--- src/rtl/quant_sequencer_pkg.sv ---
// quant_sequencer_pkg: shared state encoding, tag layout and zigzag scan ROM
// Items: state_e (IDLE/ISSUE/DRAIN/DONE), tag bit positions, ZIGZAG[k] raster address of zigzag position k.
package quant_sequencer_pkg;
  typedef enum logic [1:0] {IDLE, ISSUE, DRAIN, DONE} state_e;
  localparam int BLOCK_LEN = 64;
  localparam int TAG_PAR = 7;
  localparam int TAG_RSV = 6;
  localparam int TAG_IDX_W = 6;
  localparam logic [5:0] ZIGZAG [64] = '{
    6'd0,  6'd1,  6'd8,  6'd16, 6'd9,  6'd2,  6'd3,  6'd10,
    6'd17, 6'd24, 6'd32, 6'd25, 6'd18, 6'd11, 6'd4,  6'd5,
    6'd12, 6'd19, 6'd26, 6'd33, 6'd40, 6'd48, 6'd41, 6'd34,
    6'd27, 6'd20, 6'd13, 6'd6,  6'd7,  6'd14, 6'd21, 6'd28,
    6'd35, 6'd42, 6'd49, 6'd56, 6'd57, 6'd50, 6'd43, 6'd36,
    6'd29, 6'd22, 6'd15, 6'd23, 6'd30, 6'd37, 6'd44, 6'd51,
    6'd58, 6'd59, 6'd52, 6'd45, 6'd38, 6'd31, 6'd39, 6'd46,
    6'd53, 6'd60, 6'd61, 6'd54, 6'd47, 6'd55, 6'd62, 6'd63
  };
  function automatic logic [7:0] make_tag(logic par, logic [TAG_IDX_W-1:0] idx);
    return {par, 1'b0, idx};
  endfunction
endpackage

--- src/rtl/quant_sequencer_if.sv ---
// quant_sequencer_if: control, RAM read, divider and result signals of the quantizer sequencer
// slave: the sequencer side; master: the surrounding system (RAMs, divider, host, consumer).
interface quant_sequencer_if #(
  parameter int DIVIDEND_WIDTH = 16,
  parameter int DIVISOR_WIDTH = 8
);
  logic start;
  logic busy;
  logic done;
  logic [5:0] coef_addr;
  logic signed [DIVIDEND_WIDTH-1:0] coef_data;
  logic [5:0] qtab_addr;
  logic [DIVISOR_WIDTH-1:0] qtab_data;
  logic div_input_valid;
  logic [7:0] div_tag;
  logic signed [DIVIDEND_WIDTH-1:0] div_dividend;
  logic [DIVISOR_WIDTH-1:0] div_divisor;
  logic div_output_valid;
  logic [7:0] div_tag_out;
  logic signed [DIVIDEND_WIDTH-1:0] div_quotient;
  logic out_valid;
  logic [5:0] out_index;
  logic signed [DIVIDEND_WIDTH-1:0] out_data;
  logic tag_error;
  modport slave (
    input start, coef_data, qtab_data, div_output_valid, div_tag_out, div_quotient,
    output busy, done, coef_addr, qtab_addr, div_input_valid, div_tag, div_dividend,
    output div_divisor, out_valid, out_index, out_data, tag_error
  );
  modport master (
    output start, coef_data, qtab_data, div_output_valid, div_tag_out, div_quotient,
    input busy, done, coef_addr, qtab_addr, div_input_valid, div_tag, div_dividend,
    input div_divisor, out_valid, out_index, out_data, tag_error
  );
endinterface

--- src/rtl/quant_bias.sv ---
// quant_bias: zero-safe divisor and round-half-away bias with saturation for the divider
// coef_i/q_i: raw coefficient and quantizer step; dividend_o/divisor_o: values to issue.
module quant_bias #(
  parameter int DIVIDEND_WIDTH = 16,
  parameter int DIVISOR_WIDTH = 8
) (
  input  logic signed [DIVIDEND_WIDTH-1:0] coef_i,
  input  logic [DIVISOR_WIDTH-1:0]         q_i,
  output logic signed [DIVIDEND_WIDTH-1:0] dividend_o,
  output logic [DIVISOR_WIDTH-1:0]         divisor_o
);
  localparam int W = DIVIDEND_WIDTH;
  localparam int Q = DIVISOR_WIDTH;
  logic signed [W:0] ext, half, d;
  always_comb begin
    divisor_o = (q_i == '0) ? Q'(1) : q_i;
    ext = {coef_i[W-1], coef_i};
    half = {{(W+1-Q){1'b0}}, divisor_o >> 1};
    d = coef_i[W-1] ? ext - half : ext + half;
    // top two bits disagree only when the biased value left the W-bit range
    dividend_o = (d[W] != d[W-1]) ? {d[W], {(W-1){~d[W]}}} : d[W-1:0];
  end
endmodule

--- src/rtl/quant_sequencer.sv ---
// quant_sequencer: zigzag-ordered issue of one 8x8 block to a pipelined divider and in-order result collection
// clock/nreset: clock and async active-low reset; bus: start/busy/done, RAM reads, divider issue/result, output stream.
module quant_sequencer
  import quant_sequencer_pkg::*;
#(
  parameter int DIVIDEND_WIDTH = 16,
  parameter int DIVISOR_WIDTH = 8
) (
  input logic clock,
  input logic nreset,
  quant_sequencer_if.slave bus
);
  localparam int W = DIVIDEND_WIDTH;
  localparam int Q = DIVISOR_WIDTH;
  state_e state_q;
  logic [TAG_IDX_W-1:0] k_q;
  logic [6:0] rx_q;
  logic par_q, busy_q, done_q;
  logic [5:0] addr_q;
  logic v0_q, v1_q, div_v_q;
  logic [7:0] t0_q, t1_q, div_tag_q;
  logic signed [W-1:0] dvd, div_dvd_q, out_data_q;
  logic [Q-1:0] dvs, div_dvs_q;
  logic out_valid_q, tag_err_q;
  logic [5:0] out_index_q;
  logic accept;
  // a result is taken only while a block is open and only if it is the next one in sequence
  assign accept = bus.div_output_valid && (state_q == ISSUE || state_q == DRAIN) && !rx_q[6] &&
                  bus.div_tag_out[TAG_PAR] == par_q && !bus.div_tag_out[TAG_RSV] &&
                  bus.div_tag_out[TAG_IDX_W-1:0] == rx_q[5:0];
  quant_bias #(.DIVIDEND_WIDTH(W), .DIVISOR_WIDTH(Q)) u_bias (
    .coef_i(bus.coef_data),
    .q_i(bus.qtab_data),
    .dividend_o(dvd),
    .divisor_o(dvs)
  );
  always_ff @(posedge clock or negedge nreset)
    if (!nreset) begin
      state_q <= IDLE;
      k_q <= '0;
      rx_q <= '0;
      par_q <= 1'b0;
      busy_q <= 1'b0;
      done_q <= 1'b0;
      addr_q <= '0;
      v0_q <= 1'b0;
      t0_q <= '0;
    end else begin
      done_q <= 1'b0;
      v0_q <= 1'b0;
      if (accept) rx_q <= rx_q + 7'd1;
      case (state_q)
        IDLE: if (bus.start) begin
          state_q <= ISSUE;
          k_q <= '0;
          rx_q <= '0;
          par_q <= ~par_q;
          busy_q <= 1'b1;
        end
        ISSUE: begin
          addr_q <= ZIGZAG[k_q];
          v0_q <= 1'b1;
          t0_q <= make_tag(par_q, k_q);
          k_q <= k_q + 1'b1;
          if (k_q == 6'(BLOCK_LEN - 1)) state_q <= DRAIN;
        end
        DRAIN: if (rx_q == 7'(BLOCK_LEN)) begin
          state_q <= DONE;
          done_q <= 1'b1;
          busy_q <= 1'b0;
        end
        default: state_q <= IDLE;
      endcase
    end
  // stage 1 waits for the RAM read, stage 2 registers the biased divider operands
  always_ff @(posedge clock or negedge nreset)
    if (!nreset) begin
      v1_q <= 1'b0;
      t1_q <= '0;
      div_v_q <= 1'b0;
      div_tag_q <= '0;
      div_dvd_q <= '0;
      div_dvs_q <= '0;
      out_valid_q <= 1'b0;
      out_index_q <= '0;
      out_data_q <= '0;
      tag_err_q <= 1'b0;
    end else begin
      v1_q <= v0_q;
      t1_q <= t0_q;
      div_v_q <= v1_q;
      if (v1_q) begin
        div_tag_q <= t1_q;
        div_dvd_q <= dvd;
        div_dvs_q <= dvs;
      end
      out_valid_q <= accept;
      if (accept) begin
        out_index_q <= bus.div_tag_out[TAG_IDX_W-1:0];
        out_data_q <= bus.div_quotient;
      end
      tag_err_q <= tag_err_q | (bus.div_output_valid & ~accept);
    end
  assign bus.busy = busy_q;
  assign bus.done = done_q;
  assign bus.coef_addr = addr_q;
  assign bus.qtab_addr = addr_q;
  assign bus.div_input_valid = div_v_q;
  assign bus.div_tag = div_tag_q;
  assign bus.div_dividend = div_dvd_q;
  assign bus.div_divisor = div_dvs_q;
  assign bus.out_valid = out_valid_q;
  assign bus.out_index = out_index_q;
  assign bus.out_data = out_data_q;
  assign bus.tag_error = tag_err_q;
endmodule
--- src/flat_wrapper.sv ---
// flat-port wrapper written by rule: the top's interface ports become plain ports
module quant_sequencer_flat import quant_sequencer_pkg::*;
#(
  parameter int DIVIDEND_WIDTH = 16,
  parameter int DIVISOR_WIDTH = 8
)
  (clock, nreset, bus_start, bus_coef_data, bus_qtab_data, bus_div_output_valid, bus_div_tag_out, bus_div_quotient, bus_busy, bus_done, bus_coef_addr, bus_qtab_addr, bus_div_input_valid, bus_div_tag, bus_div_dividend, bus_div_divisor, bus_out_valid, bus_out_index, bus_out_data, bus_tag_error);
  quant_sequencer_if #(.DIVIDEND_WIDTH(DIVIDEND_WIDTH), .DIVISOR_WIDTH(DIVISOR_WIDTH)) bus_i ();
  input logic clock;
  input logic nreset;
  input wire logic [$bits(bus_i.start)-1:0] bus_start;
  input wire logic [$bits(bus_i.coef_data)-1:0] bus_coef_data;
  input wire logic [$bits(bus_i.qtab_data)-1:0] bus_qtab_data;
  input wire logic [$bits(bus_i.div_output_valid)-1:0] bus_div_output_valid;
  input wire logic [$bits(bus_i.div_tag_out)-1:0] bus_div_tag_out;
  input wire logic [$bits(bus_i.div_quotient)-1:0] bus_div_quotient;
  output wire logic [$bits(bus_i.busy)-1:0] bus_busy;
  output wire logic [$bits(bus_i.done)-1:0] bus_done;
  output wire logic [$bits(bus_i.coef_addr)-1:0] bus_coef_addr;
  output wire logic [$bits(bus_i.qtab_addr)-1:0] bus_qtab_addr;
  output wire logic [$bits(bus_i.div_input_valid)-1:0] bus_div_input_valid;
  output wire logic [$bits(bus_i.div_tag)-1:0] bus_div_tag;
  output wire logic [$bits(bus_i.div_dividend)-1:0] bus_div_dividend;
  output wire logic [$bits(bus_i.div_divisor)-1:0] bus_div_divisor;
  output wire logic [$bits(bus_i.out_valid)-1:0] bus_out_valid;
  output wire logic [$bits(bus_i.out_index)-1:0] bus_out_index;
  output wire logic [$bits(bus_i.out_data)-1:0] bus_out_data;
  output wire logic [$bits(bus_i.tag_error)-1:0] bus_tag_error;
  assign bus_i.start = bus_start;
  assign bus_i.coef_data = bus_coef_data;
  assign bus_i.qtab_data = bus_qtab_data;
  assign bus_i.div_output_valid = bus_div_output_valid;
  assign bus_i.div_tag_out = bus_div_tag_out;
  assign bus_i.div_quotient = bus_div_quotient;
  assign bus_busy = bus_i.busy;
  assign bus_done = bus_i.done;
  assign bus_coef_addr = bus_i.coef_addr;
  assign bus_qtab_addr = bus_i.qtab_addr;
  assign bus_div_input_valid = bus_i.div_input_valid;
  assign bus_div_tag = bus_i.div_tag;
  assign bus_div_dividend = bus_i.div_dividend;
  assign bus_div_divisor = bus_i.div_divisor;
  assign bus_out_valid = bus_i.out_valid;
  assign bus_out_index = bus_i.out_index;
  assign bus_out_data = bus_i.out_data;
  assign bus_tag_error = bus_i.tag_error;
  quant_sequencer #(.DIVIDEND_WIDTH(DIVIDEND_WIDTH), .DIVISOR_WIDTH(DIVISOR_WIDTH)) u_core (.clock(clock), .nreset(nreset), .bus(bus_i));
endmodule
--- config.mk ---
export PLATFORM = ihp-sg13g2
export DESIGN_NAME = quant_sequencer_flat
export DESIGN_NICKNAME = d
export VERILOG_FILES = /design/src/rtl/quant_sequencer_pkg.sv /design/src/rtl/quant_sequencer_if.sv /design/src/rtl/quant_bias.sv /design/src/rtl/quant_sequencer.sv /design/src/flat_wrapper.sv
export SDC_FILE = /design/constraint.sdc
export NUM_CORES = 1
export LEC_CHECK = 0
export BUFFER_PORTS_ARGS = -buffer_cell sg13g2_buf_1
export CORE_MARGIN = 20
export CORE_UTILIZATION = 60
export DETAILED_ROUTE_END_ITERATION = 6
export MAX_ROUTING_LAYER = Metal4
export PLACE_DENSITY = 0.95
export SYNTH_ARGS = -nofsm -noshare
export SYNTH_HDL_FRONTEND = slang
export SYNTH_HIERARCHICAL = 1
export SYNTH_SLANG_ARGS = --single-unit
export TNS_END_PERCENT = 5
--- constraint.sdc ---
create_clock -name clock -period 2.75 [get_ports clock]
set_input_delay 0.4125 -clock clock [delete_from_list [all_inputs] [get_ports clock]]
set_output_delay 0.4125 -clock clock [all_outputs]
set_load 0.05 [all_outputs]
==> Word level (Yosys, flattened, before mapping) <==
Memories as Yosys holds them, arrays and structs flattened. A register that Yosys moved wholly into a read port is not among the register bits.
Index checks and enable logic that the tools add are counted.
{ "totals": {"register_bits": 90, "mem_bits_ro": 384, "in_bits": 52, "out_inout_bits": 71, "elab_cells": 74, "mem_count": 1} }
{ "op_classes": {"add_sub_neg": 4, "n_eq_ne": 10, "n_mux": 18, "n_bitwise": 6, "reduce_logical": 17} }
{ "memory_table": {"columns": ["name", "depth", "word_bits", "read_ports", "rd_clocked_by_memory_dff", "wr", "line_no", "source"], "rows": [
  ["(no name shown)", 64, 6, 1, 1, 0, "quant_sequencer.sv:61", "addr_q <= ZIGZAG[k_q];"]
]} }
{ "ops": {"columns": ["op", "count"], "rows": [
  ["2-to-1 mux 7 bit", 3],
  ["adder 16 x 8 -> 17 bit", 1],
  ["2-to-1 mux 17 bit", 1],
  ["subtractor 16 x 8 -> 17 bit", 1],
  ["2-to-1 mux 16 bit", 1],
  ["case mux 6 bit (2 select lines)", 1],
  ["logical NOT 8 bit", 1],
  ["2-to-1 mux 8 bit", 1],
  ["adder 7 x 1 -> 7 bit, second input constant", 1],
  ["equality test 7 bit, second input constant", 1],
  ["NOT 6 -> 7 bit", 1],
  ["adder 6 x 1 -> 6 bit, second input constant", 1],
  ["equality test 6 bit", 1],
  ["equality test 6 bit, second input constant", 1],
  ["2-to-1 mux 2 bit", 3],
  ["2-to-1 mux 6 bit", 1],
  ["inequality test 2 bit, second input constant", 3],
  ["case mux 2 bit (3 select lines)", 1],
  ["AND reduction 3 bit", 2],
  ["logical AND 1 bit", 5],
  ["2-to-1 mux 1 bit", 5],
  ["AND reduction 2 bit", 2],
  ["nonzero test 2 bit", 2],
  ["logical NOT 1 bit", 3],
  ["10 further kinds", 12]
]} }

==> Depth between registers and ports, before layout <==
Gate-level depths: netlist of run 1.
{ "depth": {"word_depth": 10, "depth_mapped": 12, "depth_no_buf": 10} }

==> Hierarchy <==
Netlist of run 1, hierarchy kept.
{ "by_module_without_submodules": {"columns": ["module", "n_inst", "cells_each", "area_each_um2", "seq_area_each_um2"], "rows": [
  ["quant_sequencer", 1, 393, 7957.4, 4702.9],
  ["quant_bias", 1, 202, 2137.2, 0.0]
]} }

==> Least setup slack after synthesis of run 1 <==
OpenSTA, ideal clock, no wires.
{ "synth_timing": {"kind": "input to register", "start": "in bus_qtab_data[2]", "end": "reg u_core.div_dvd_q[12], in the netlist u_core/bus.div_dividend[12]", "setup_ns": 0.123, "arrival_time_ns": 1.849, "t_required_ns": 2.627, "path_slack_ns": 0.778, "path_stages": 11, "n_path_buf": 2, "cell_sequence": "nor4_2 -> nor2_1 -> xnor2_1 -> and2_1 -> buf_1 -> or3_1 -> buf_1 -> a221oi_1 -> mux2_1 -> nand2b_1 -> mux2_1"} }
{ "synth_via": {"elab_chain_cells": 6, "elab_cells_between_ends": 8, "classes_between": "2 x add/sub; 1 x eq/ne; 3 x mux; 1 x bitwise; 1 x reduce/logical"} }
{ "synth_lines": {"columns": ["element", "line_no", "source"], "rows": [
  ["start: declaration", "flat_wrapper.sv:13", "input wire logic [$bits(bus_i.qtab_data)-1:0] bus_qtab_data;"],
  ["logical NOT 8 bit", "quant_bias.sv:16", "divisor_o = (q_i == '0) ? Q'(1) : q_i;"],
  ["2-to-1 mux 8 bit *", "quant_bias.sv:16", null],
  ["adder 16 x 8 -> 17 bit / subtractor 16 x 8 -> 17 bit (equally long branches)", "quant_bias.sv:19", "d = coef_i[W-1] ? ext - half : ext + half;"],
  ["2-to-1 mux 17 bit *", "quant_bias.sv:19", null],
  ["inequality test 1 bit / NOT 1 bit (equally long branches)", "quant_bias.sv:21", "dividend_o = (d[W] != d[W-1]) ? {d[W], {(W-1){~d[W]}}} : d[W-1:0];"],
  ["2-to-1 mux 16 bit *", "quant_bias.sv:21", null],
  ["via u_core.dvd[12]", "quant_sequencer.sv:22", "logic signed [W-1:0] dvd, div_dvd_q, out_data_q;"],
  ["end signal: assignment", "quant_sequencer.sv:94", "div_dvd_q <= dvd;"],
  ["end: declaration", "quant_sequencer.sv:22", null]
]} }
The timed path passes the listed nets; every way through them passes the cells marked *.
A chain may end at the register's enable or synchronous reset.

==> Worst setup path after layout of run 1 <==
{ "layout_timing": {"start": "in bus_coef_data[15]", "end": "reg u_core.div_dvd_q[0], in the netlist u_core/bus.div_dividend[0]"} }
{ "layout_via": {"elab_chain_cells": 4, "elab_cells_between_ends": 6, "classes_between": "2 x add/sub; 1 x eq/ne; 2 x mux; 1 x bitwise"} }
{ "layout_lines": {"columns": ["element", "line_no", "source"], "rows": [
  ["start: declaration", "flat_wrapper.sv:12", "input wire logic [$bits(bus_i.coef_data)-1:0] bus_coef_data;"],
  ["adder 16 x 8 -> 17 bit / subtractor 16 x 8 -> 17 bit (equally long branches)", "quant_bias.sv:19", null],
  ["2-to-1 mux 17 bit *", "quant_bias.sv:19", null],
  ["inequality test 1 bit / NOT 1 bit (equally long branches)", "quant_bias.sv:21", null],
  ["2-to-1 mux 16 bit *", "quant_bias.sv:21", null],
  ["via u_core.dvd[0]", "quant_sequencer.sv:22", null]
]} }
Marked as above.

==> flow_metrics.py, run 1 <==
metrics = {
    "run_status": {
        "status": "complete, but fails checks",
        "violations": "fanout limit",
    },
    "floorplanning": {
        "die_w_um": 170,
        "ios": 123,
        "core_mm2": 0.0161,
        "tapCellCount": 0,
        "start_util_pct": 62.7,
        "rows": 33,
        "fp.dieH_um": 170,
        "dieArea_mm2": 0.0288,
    },
    "synthesis": {
        "synth_seq_cells": 96,
        "avgSynthCellArea_um2": 17.0,
        "synthCells": 595,
        "mappedNetlistArea_mm2": 0.0101,
        "syn_nets": 647,
        "ys_warn_count": 5,
        "ys_types": 40,
        "synth_flop_cell": "dfrbpq_1",
        "ys_seq_area_share_pct": 46.6,
    },
    "timing": {
        "fin_crit_sh_pct": 81.6,
        "grt_setup_unrepaired": "false",
        "clock_skew_ns": 0.00490,
        "final-max-slew-violation-count": 0,
        "hold_violations": 0,
        "max-slew-margin-rel_pct": 86.0,
        "max_freq_mhz": 446,
        "whs_ns": 0.194,
        "tightest_slew_ns": 0.351,
        "setup-tns-final_ns": 0,
        "period_minus_slack_ns": 2.24,
        "setup_viol": 0,
        "drv_fanout": 1,
        "worst_slack_ns": 0.506,
    },
    "clock_network": {
        "clkLatencyLatePin_ns": 0.33,
        "cts_hold_buffers": 0,
        "post_cts.repair.setup_buffers": 0,
        "cts-buffers-inserted": 17,
        "cts_buffer_depth": 2,
        "cts_root_buf": "buf_4",
        "cts-resized-gates": 0,
        "htreeDepth": 4,
        "cts.sinks": 96,
        "clk_pin_slew_ns": 0.04,
        "cts_tree": "done",
    },
    "job": {
        "maxCapViolations": 0,
    },
    "layout": {
        "nFillCells": 717,
        "layout.cells.non_filler": 741,
        "syn_to_final_growth_pct": 12.3,
        "multi_input_area_mm2": 0.00477,
        "antennaDiodeCount": 0,
        "fin_nets": 795,
        "final_layout_size_suffix_gt1_share_pct": 4.86,
        "regArea_mm2": 0.00470,
    },
    "routing": {
        "wl_metal2_um": 10900,
        "top_layer": "Metal4",
        "drc": 0,
        "drt_iter0_markers": 399,
        "vias": 4917,
        "via_per_inst": 6.64,
        "wl_metal4_um": 757,
        "first_pass_iters": 4,
        "postRouteAntennaNets": 0,
        "routed_wl_um": 20100,
        "wl_per_cell_um": 27.1,
        "dr_wl_metal3_um": 8420,
    },
    "worst_setup_path": {
        "crit_type": "input pin to flip-flop",
        "cp_top_family": "compound AO/OA/AOI/OAI gates",
        "critPathLaunchType": "input pin",
        "arrival_ns": 2.46,
        "worst_ep_required_time_ns": 2.97,
        "path_max_fanout": 8,
        "timing.rr.start": "u_core/state_q[1]",
        "crit_start": "bus_coef_data[15]",
        "crit_buf_inv": 4,
        "crit_chain": "buf_1, buf_2, inv_4, nand2_1, a221oi_1, a21oi_2, a21oi_2, nor2_2, a221oi_1, nand3_1, buf_1, o21ai_1, mux2_1",
        "crit_path_end_kind": "flip-flop",
        "max_stage_delay_ns": 0.28,
        "slowest_stage": "a221oi_1",
    },
    "min_path": {
        "hp-start": "u_core/v0_q",
        "hold_class": "flip-flop to flip-flop",
    },
    "placed_design": {
        "port_buffers": 121,
        "pre_cts_ws_ns": 0.183,
        "dpl.cell_count": 724,
        "dp_hpwl_um": 16000,
        "place.gp.congestion": 0.685,
    },
    "grt": {
        "grt_pass1_wl_um": 31700,
        "antenna_found_initial": 0,
        "grt_pass1_vias": 4782,
        "grt_overflow": 0,
        "grt_max_degree": 17,
        "grt.total_usage_pct": 13.1,
    },
    "power_and_ir_drop": {
        "clock_power_share_pct": 17.0,
        "swShare_pct": 29.7,
        "leakage_uw": 0.370,
        "seqPwrFrac_pct": 53.2,
        "internal_power_uw": 3180,
        "ir_drop_mv": 3.60,
        "power_uw": 4520,
        "p_per_area_mw_per_mm2": 398,
        "power.switching_uw": 1340,
        "comb_power_share_pct": 29.8,
    },
}
logic make-up (layout without fill, tap and decap cells):
| logic type | count (synthesis) | after routing | synth area share [%] |
|---|---|---|---|
| compound gates | 120 | 120 | 12.9 |
| other cells | 1 | 1 | 0.0719 |
| xor+xnor | 28 | 28 | 4.03 |
| buf+inv | 78 | 224 | 6.08 |
| simple gates | 210 | 210 | 19.2 |
| flops | 96 | 96 | 46.6 |
| mux | 62 | 62 | 11.1 |
path summary, 6_finish.rpt:
check	endpoint	slack (ns)	cells past startpoint
min in group asynchronous	u_core/bus.out_data[3]	0.38	1
hold / removal	u_core/v1_q	0.19	0
max in group asynchronous	u_core/bus.div_dividend[3]	1.83	3
setup / recovery	u_core/bus.div_dividend[0]	0.51	13
setup reg to reg	u_core/bus.out_data[12]	0.97	8
hold reg to reg	u_core/v1_q	0.19	0
synth_stat cells, types with 8 or more instances:
cell      number  area [um^2]
nand2_1       38          276
inv_1         25          136
a22oi_1       20          217
nor4_1         9         98.0
nor2_1        41          298
or2_1          8         72.6
and2_1        14          127
nor3_1        13          118
o21ai_1       44          399
dfrbpq_1      96         4700
a21o_1        13          165
buf_1         37          269
nand2b_1      14          127
nor2b_1       18          163
xnor2_1       21          305
mux2_1        62         1120
a21oi_1       19          172
nand3_1       18          163
a221oi_1      20          290
registers in the layout, summed over array words and instances (netlist names), 2 cells and up:
name                     cells
u_core/bus.out_index         6
u_core/k_q                   6
u_core/t0_q                  7
u_core/bus.coef_addr         6
u_core/rx_q                  7
u_core/t1_q                  7
u_core/bus.out_data         16
u_core/bus.div_dividend     16
u_core/bus.div_tag           7
u_core/bus.div_divisor       8
u_core/state_q               2
cell type report:
type                       instances  area share [%]
tie                                1          0.0640
multi-input combinational        420            42.1
sequential                        96            41.5
inverter                          29            1.49
timing repair buffer             178            11.4
clock buffer                      17            3.46
cells in the final DEF, fill, tap and decap left out, types with 3 or more instances in the layout:
master	instances
nor2b_1	18
nand4_1	5
a22oi_1	20
buf_1	177
nor2_1	41
a21oi_2	4
xnor2_1	21
nand2_1	38
or4_1	6
nor4_1	9
inv_2	3
nand2b_1	14
a21oi_1	19
or3_1	6
xor2_1	7
inv_1	25
nor2_2	3
or2_1	8
a21o_1	13
mux2_1	62
and4_1	3
nand3b_1	3
and3_1	4
and2_1	14
buf_8	16
dfrbpq_1	96
nand3_1	18
a221oi_1	20
o21ai_1	44
nor3_1	13
per-stage QoR:
| step | area (um^2) | utilization, % |
|---|---|---|
| global placement | 10900 | 68.0 |
| CTS | 11300 | 70.4 |
| detailed placement | 10900 | 68.0 |
| global route | 11300 | 70.4 |
| finish | 11300 | 70.4 |
| floorplan | 10100 | - |
worst register-to-register path, stage by stage (launching register included):
cell,delay [ns]
dfrbpq_1,0.24
nand2b_2,0.21
inv_2,0.10
nor2_1,0.06
or4_1,0.31
inv_2,0.10
buf_1,0.20
buf_1,0.23
mux2_1,0.21
per-layer routing:
layer	global-route usage, %	vias to the layer above
Metal5	-	-
Metal2	25.6	2257
Metal3	13.7	212
Metal4	0.0480	0
Metal1	-	2448
power by group through the flow:
stage | combinational, uW | sequential (uW) | clock (uW)
floorplan | 761 | 2660 | 0
global route | 1450 | 2430 | 839
global placement | 1300 | 2420 | 0
detailed placement | 1330 | 2430 | 0
CTS | 1340 | 2410 | 787
finish | 1340 | 2400 | 768
(Power assumes the default switching activity.)
==> inputs of run 2 (changes only) <==
--- a/config.mk
+++ b/config.mk
@@ -5,12 +5,13 @@
 export SDC_FILE = /design/constraint.sdc
 export NUM_CORES = 1
 export LEC_CHECK = 0
+export ABC_AREA = 1
 export BUFFER_PORTS_ARGS = -buffer_cell sg13g2_buf_1
 export CORE_MARGIN = 20
-export CORE_UTILIZATION = 60
+export CORE_UTILIZATION = 55
 export DETAILED_ROUTE_END_ITERATION = 6
 export MAX_ROUTING_LAYER = Metal4
-export PLACE_DENSITY = 0.95
+export PLACE_DENSITY = 0.93
 export SYNTH_ARGS = -nofsm -noshare
 export SYNTH_HDL_FRONTEND = slang
 export SYNTH_HIERARCHICAL = 1
==> constraint.sdc (replaced) <==
create_clock -name clock -period 2.35 [get_ports clock]
set_input_delay 0.3525 -clock clock [delete_from_list [all_inputs] [get_ports clock]]
set_output_delay 0.3525 -clock clock [all_outputs]
set_load 0.05 [all_outputs]
==> run 2 against run 1 <==
Effect of this change: the flow still finishes with violations (fanout limit); sequential power grew 25%; synthesized cell count is 5.9% lower; die area decreased by 0.82%; clock power up 17%; first-iteration DRC count shrank 10%; wire length decreased by 11%; critical path depth up 11; critical path type unchanged; largest cell class is now sequential cells; largest power group unchanged; highest routed layer unchanged.
==> flow_metrics.py, run 2 <==
metrics = {
    "synthesis": {
        "synth_xor_area_share_pct": 4.60,
        "synthMuxAreaShare_pct": 9.51,
        "avgSynthCellArea_um2": 16.3,
        "synth_comb_area_leader": "simple AND/OR/NAND/NOR gates",
        "synthCells": 560,
        "synth_top_cell_by_area": "dfrbpq_1",
        "syn_nets": 612,
        "ys_types": 32,
        "mappedNetlistArea_mm2": 0.00916,
        "ys_seq_area_share_pct": 51.4,
        "synth_simple_gate_area_share_pct": 20.2,
        "ys_warn_count": 5,
        "synth_common_cells": "dfrbpq_1, nand2_1, inv_1",
        "synthTopCellsByArea": "dfrbpq_1, mux2_1, nand2_1, o21ai_1, xnor2_1",
        "synth_compound_gate_area_share_pct": 8.22,
        "synth_seq_cells": 96,
        "yosysMostFrequentCell": "dfrbpq_1",
        "synth.top_cell.area_share_pct": 51.4,
        "synth_flop_cell": "dfrbpq_1",
    },
    "worst_setup_path": {
        "cp-endpoint": "u_core/bus.div_dividend[14]",
        "crit_type": "input pin to flip-flop",
        "timing.rr.start": "u_core/state_q[1]",
        "r2r-end": "u_core/bus.out_data[10]",
        "path_max_fanout": 7,
        "crit_path_end_kind": "flip-flop",
        "critPathLaunchType": "input pin",
        "worst_ep_required_time_ns": 2.56,
        "arrival_ns": 2.41,
        "crit_start": "bus_coef_data[15]",
        "reg2reg_slack_ns": 0.83,
        "ff2ff_path_depth": 7,
    },
    "grt": {
        "antenna_found_initial": 0,
        "grt_overflow": 0,
        "grt_pass1_wl_um": 27800,
        "grt.total_usage_pct": 11.7,
        "grt_pass1_vias": 4320,
        "grt_max_degree": 17,
    },
    "timing": {
        "drv_fanout": 1,
        "period_minus_slack_ns": 2.21,
        "fin_crit_sh_pct": 93.9,
        "hold_violations": 0,
        "clock_skew_ns": 0.00792,
        "worst_slack_ns": 0.143,
        "setup_viol": 0,
        "max-slew-margin-rel_pct": 78.3,
        "whs_ns": 0.193,
        "tightest_slew_ns": 0.544,
        "max_freq_mhz": 453,
        "final-max-slew-violation-count": 0,
    },
    "power_and_ir_drop": {
        "leakage_uw": 0.411,
        "ir_drop_mv": 5.82,
        "p_per_area_mw_per_mm2": 540,
    },
    "clock_network": {
        "cts.sinks": 96,
        "cts-buffers-inserted": 17,
        "cts_buffer_depth": 2,
        "htreeDepth": 4,
        "clkLatencyLatePin_ns": 0.34,
        "cts_root_buf": "buf_4",
        "cts_tree": "done",
        "clk_pin_slew_ns": 0.03,
    },
    "layout": {
        "layout.cells.most_common": "buf_1",
        "mostFrequentLayoutCells": "buf_1, dfrbpq_1, nand2_1",
        "fin_nets": 771,
        "antennaDiodeCount": 0,
        "layout.cells.non_filler": 717,
        "nFillCells": 746,
        "syn_to_final_growth_pct": 15.7,
        "fin_util_pct": 66.0,
        "final_layout_size_suffix_gt1_share_pct": 7.25,
    },
    "routing": {
        "first_pass_iters": 4,
        "postRouteAntennaNets": 0,
        "vias": 4355,
        "via_per_inst": 6.07,
        "drt_iter0_markers": 359,
        "routed_wl_um": 17900,
        "drc": 0,
        "wl_per_cell_um": 25.0,
    },
    "floorplanning": {
        "die_w_um": 169,
        "start_util_pct": 57.1,
        "rows": 33,
        "dieArea_mm2": 0.0286,
        "tapCellCount": 0,
        "ios": 123,
        "core_mm2": 0.0160,
        "fp.dieH_um": 169,
    },
    "run_status": {
        "violations": "fanout limit",
        "status": "complete, but fails checks",
    },
    "placed_design": {
        "port_buffers": 121,
        "dp_hpwl_um": 14500,
        "pre_cts_ws_ns": -0.187,
        "place.gp.congestion": 0.679,
        "dpl.cell_count": 690,
    },
    "min_path": {
        "hold_class": "flip-flop to flip-flop",
    },
    "job": {
        "maxCapViolations": 0,
    },
}
run 2: changes by cell type after synthesis, sizes merged, moves of 10 or more:
| cell | previous run | this run |
|---|---|---|
| and2 | 14 | 4 |
| a22oi | 20 | 7 |
| nand2 | 39 | 108 |
| mux2 | 62 | 48 |
| a221oi | 20 | 0 |
| inv | 29 | 50 |
| nand2b | 16 | 6 |
| buf | 49 | 34 |
run 2: worst min path at each step:
stage                         start                      end  slack (ns)  cells past startpoint
2_1_floorplan           u_core/v0_q              u_core/v1_q        0.18                      0
5_1_grt        bus_div_quotient[12]  u_core/bus.out_data[12]        0.17                      2
3_3_place_gp            u_core/v0_q              u_core/v1_q        0.18                      0
3_5_place_dp            u_core/v0_q              u_core/v1_q        0.18                      0
6_report                u_core/v0_q              u_core/v1_q        0.19                      0
4_1_cts         bus_div_quotient[5]   u_core/bus.out_data[5]        0.19                      2
run 2: stage by stage:
stage | cell area, um^2 | setup TNS [ns] | total power [uW]
3_5_place_dp | 10100 | -2.62 | 4830
3_3_place_gp | 10100 | 0 | 4770
4_1_cts | 10500 | 0 | 5730
6_report | 10600 | 0 | 5720
5_1_grt | 10600 | -0.558 | 5960
2_1_floorplan | 9160 | 0 | 4360
run 2: report_power, final:
part	total, uW	switching [uW]	internal, uW
Sequential	3010	173	2840
Combinational	1810	1230	587
Clock	897	383	513
Total	5720	1780	3940
run 2: layout make-up:
| class | count | area (um^2) | area share (%) |
|---|---|---|---|
| clock buffers | 17 | 392 | 3.70 |
| inverters | 50 | 278 | 2.62 |
| multi-input cells | 379 | 3900 | 36.8 |
| flip-flops and latches | 96 | 4700 | 44.4 |
| tie cells | 1 | 7.26 | 0.0685 |
| repair buffers | 174 | 1310 | 12.4 |
run 2: kinds of logic (layout without fill, tap and decap cells):
logic type / Yosys count / in the layout
AOI/OAI and AO/OA: 80 / 80
xor gates and xnor gates: 29 / 29
buffers and inverters: 84 / 241
DFF: 96 / 96
muxes: 48 / 48
other: 1 / 1
and+or+nand+nor: 222 / 222
run 2: worst max-delay path, stage by stage:
cell      delay [ns]
buf_2           0.07
buf_1           0.11
a21oi_1         0.10
xnor2_1         0.17
xor2_1          0.22
nand2_2         0.10
nand2_2         0.05
nand2_2         0.05
nand2_2         0.04
nand2_2         0.06
nand2_2         0.05
nand2_2         0.06
nand2_2         0.04
nand2_2         0.05
o21ai_1         0.13
nand2_1         0.09
nand2_2         0.05
nand2_2         0.05
nand2_2         0.05
nand3_1         0.10
nand2b_2        0.17
buf_8           0.11
nand2_2         0.04
mux2_1          0.10
run 2: metal layers:
layer | global-route usage [%] | share of wire [%] | wire, um | up-vias
Metal2 | 21.8 | 53 | 9460 | 1965
Metal3 | 12.9 | 43 | 7680 | 179
Metal4 | 0 | 4.4 | 788 | 0
Metal5 | - | 0 | 0 | -
Metal1 | - | - | - | 2211
run 2: timing repair:
| item | 4_1_cts | 5_1_grt |
|---|---|---|
| setup buffers | 0 | 10 |
| resized for setup | 0 | 10 |
| setup endpoints to repair | 0 | 15 |
| hold buffers | 0 | 0 |
==> inputs of run 3 (changes only) <==
--- a/config.mk
+++ b/config.mk
@@ -6,12 +6,14 @@
 export NUM_CORES = 1
 export LEC_CHECK = 0
 export ABC_AREA = 1
-export BUFFER_PORTS_ARGS = -buffer_cell sg13g2_buf_1
+export BUFFER_PORTS_ARGS = -buffer_cell sg13g2_buf_2
 export CORE_MARGIN = 20
-export CORE_UTILIZATION = 55
+export CORE_UTILIZATION = 56
+export CTS_BUF_LIST = sg13g2_buf_8
 export DETAILED_ROUTE_END_ITERATION = 6
 export MAX_ROUTING_LAYER = Metal4
-export PLACE_DENSITY = 0.93
+export PLACE_DENSITY = 0.94
+export SKIP_CTS_REPAIR_TIMING = 1
 export SYNTH_ARGS = -nofsm -noshare
 export SYNTH_HDL_FRONTEND = slang
 export SYNTH_HIERARCHICAL = 1
==> run 3 against run 2 <==
Effect of this change: the run still ends with fanout limit unresolved; worst hold slack improved by 0.0049 ns; critical path depth increased by 1; clock power is 1% higher; combinational power grew 6%; cell area rose by 2.8%; flip-flop and latch count unchanged; count of clock-buffer cells in the layout stayed put; utilization rose by 2.3 points; sequential power about the same; setup slack got worse by 0.13 ns; register-to-register slack worse by 0.11 ns; total power grew 2.1%; critical endpoint unchanged; highest routed layer unchanged.
==> flow_metrics.py, run 3 (synthesized netlist as in run 2, its figures left out) <==
metrics = {
    "run_status": {
        "status": "complete, but fails checks",
        "violations": "fanout limit",
    },
    "clock_network": {
        "cts_buffer_depth": 2,
        "htreeDepth": 4,
        "cts_root_buf": "buf_8",
        "cts.sinks": 96,
        "clk_pin_slew_ns": 0.03,
        "clkLatencyLatePin_ns": 0.23,
        "cts_tree": "done",
        "cts-buffers-inserted": 17,
    },
    "worst_setup_path": {
        "crit_type": "input pin to flip-flop",
        "crit_path_end_kind": "flip-flop",
        "critPathLaunchType": "input pin",
        "arrival_ns": 2.45,
        "path_max_fanout": 5,
        "worst_ep_required_time_ns": 2.46,
    },
    "timing": {
        "setup-tns-final_ns": 0,
        "max_freq_mhz": 427,
        "fin_crit_sh_pct": 99.6,
        "tightest_slew_ns": 0.463,
        "drv_fanout": 1,
        "setup_viol": 0,
        "max-slew-margin-rel_pct": 81.5,
        "hold_violations": 0,
        "worst_slack_ns": 0.00950,
        "clock_skew_ns": 0.00538,
        "period_minus_slack_ns": 2.34,
        "final-max-slew-violation-count": 0,
    },
    "layout": {
        "layout.cells.most_common": "buf_2",
        "nFillCells": 725,
        "syn_to_final_growth_pct": 18.9,
        "layout.cells.non_filler": 722,
        "final_layout_size_suffix_gt1_share_pct": 23.3,
        "mostFrequentLayoutCells": "buf_2, dfrbpq_1, nand2_1",
        "fin_nets": 776,
        "antennaDiodeCount": 0,
    },
    "routing": {
        "wl_per_cell_um": 26.2,
        "dr_wl_metal3_um": 7700,
        "via_per_inst": 6.16,
        "wl_metal4_um": 985,
        "drt_iter0_markers": 406,
        "routed_wl_um": 18900,
        "first_pass_iters": 4,
        "postRouteAntennaNets": 0,
        "wl_metal2_um": 10200,
        "vias": 4447,
        "drc": 0,
    },
    "job": {
        "maxCapViolations": 0,
    },
    "placed_design": {
        "dpl.cell_count": 690,
        "dp_hpwl_um": 14800,
        "pre_cts_ws_ns": -0.144,
        "place.gp.congestion": 0.684,
        "port_buffers": 121,
    },
    "grt": {
        "antenna_found_initial": 0,
        "grt_pass1_wl_um": 28400,
        "grt.total_usage_pct": 12.1,
        "grt_max_degree": 17,
        "grt_pass1_vias": 4290,
        "grt_overflow": 0,
    },
    "power_and_ir_drop": {
        "p_per_area_mw_per_mm2": 537,
        "ir_drop_mv": 8.57,
        "leakage_uw": 0.393,
    },
    "floorplanning": {
        "ios": 123,
        "die_w_um": 168,
        "core_mm2": 0.0159,
        "dieArea_mm2": 0.0282,
        "tapCellCount": 0,
        "fp.dieH_um": 168,
        "rows": 33,
        "start_util_pct": 57.5,
    },
    "min_path": {
        "hold_class": "flip-flop to flip-flop",
    },
}
==> run 3: final cells by class <==
| class | count | area (um^2) | share of cell area [%] |
|---|---|---|---|
| Tie cell | 1 | 7.26 | 0.0667 |
| Timing Repair Buffer | 179 | 1590 | 14.6 |
| Clock buffer | 17 | 401 | 3.68 |
| Inverter | 50 | 278 | 2.55 |
| Multi-Input combinational cell | 379 | 3900 | 35.8 |
| Sequential cell | 96 | 4700 | 43.2 |
==> run 3: through the flow <==
step / hold slack [ns] / utilization (%) / cell area, um^2 / power, uW
2_1_floorplan: 0.184 / - / 9160 / 4360
3_3_place_gp: 0.188 / 64.6 / 10300 / 4860
3_5_place_dp: 0.191 / 64.6 / 10300 / 4930
4_1_cts: 0.200 / 67.2 / 10700 / 5850
5_1_grt: 0.203 / 68.3 / 10900 / 6090
6_report: 0.198 / 68.3 / 10900 / 5840
==> run 3: critical path, stage by stage <==
cell	delay, ns
buf_4	0.07
nor2_2	0.09
buf_1	0.09
nand3b_1	0.11
nand2_1	0.08
xor2_1	0.15
xor2_1	0.18
nand2_2	0.09
nand2_2	0.05
nand2_2	0.07
nand2_2	0.05
nand2_2	0.06
nand2_2	0.04
nand2_2	0.06
o21ai_1	0.13
nand2_1	0.09
nand2_2	0.04
nand2_2	0.05
nand2_2	0.04
nand3_1	0.13
nand2_2	0.10
buf_1	0.09
nand3_1	0.10
nand2_2	0.05
mux2_1	0.09
==> run 3: routing by layer <==
layer | part of all wire, % | vias up | GRT usage (%)
Metal4 | 5.2 | 0 | 0.0485
Metal3 | 41 | 212 | 12.5
Metal2 | 54 | 2023 | 23.6
Metal1 | - | 2212 | -
Metal5 | 0 | - | -
==> run 3: path summary, 6_finish.rpt <==
kind,start,to,slack (ns),depth (start not counted)
max in group asynchronous,nreset,u_core/t0_q[4],1.48,3
min in group asynchronous,nreset,u_core/bus.coef_addr[1],0.54,2
worst min-delay path,u_core/v0_q,u_core/v1_q,0.20,0
worst max register to register,u_core/state_q[1],u_core/bus.out_data[3],0.72,7
worst max-delay path,bus_qtab_data[1],u_core/bus.div_dividend[14],0.01,25
worst min register to register,u_core/v0_q,u_core/v1_q,0.20,0
==> run 3: power breakdown <==
| group | internal (uW) | switching (uW) |
|---|---|---|
| combinational | 678 | 1240 |
| clock | 526 | 380 |
| sequential | 2840 | 172 |
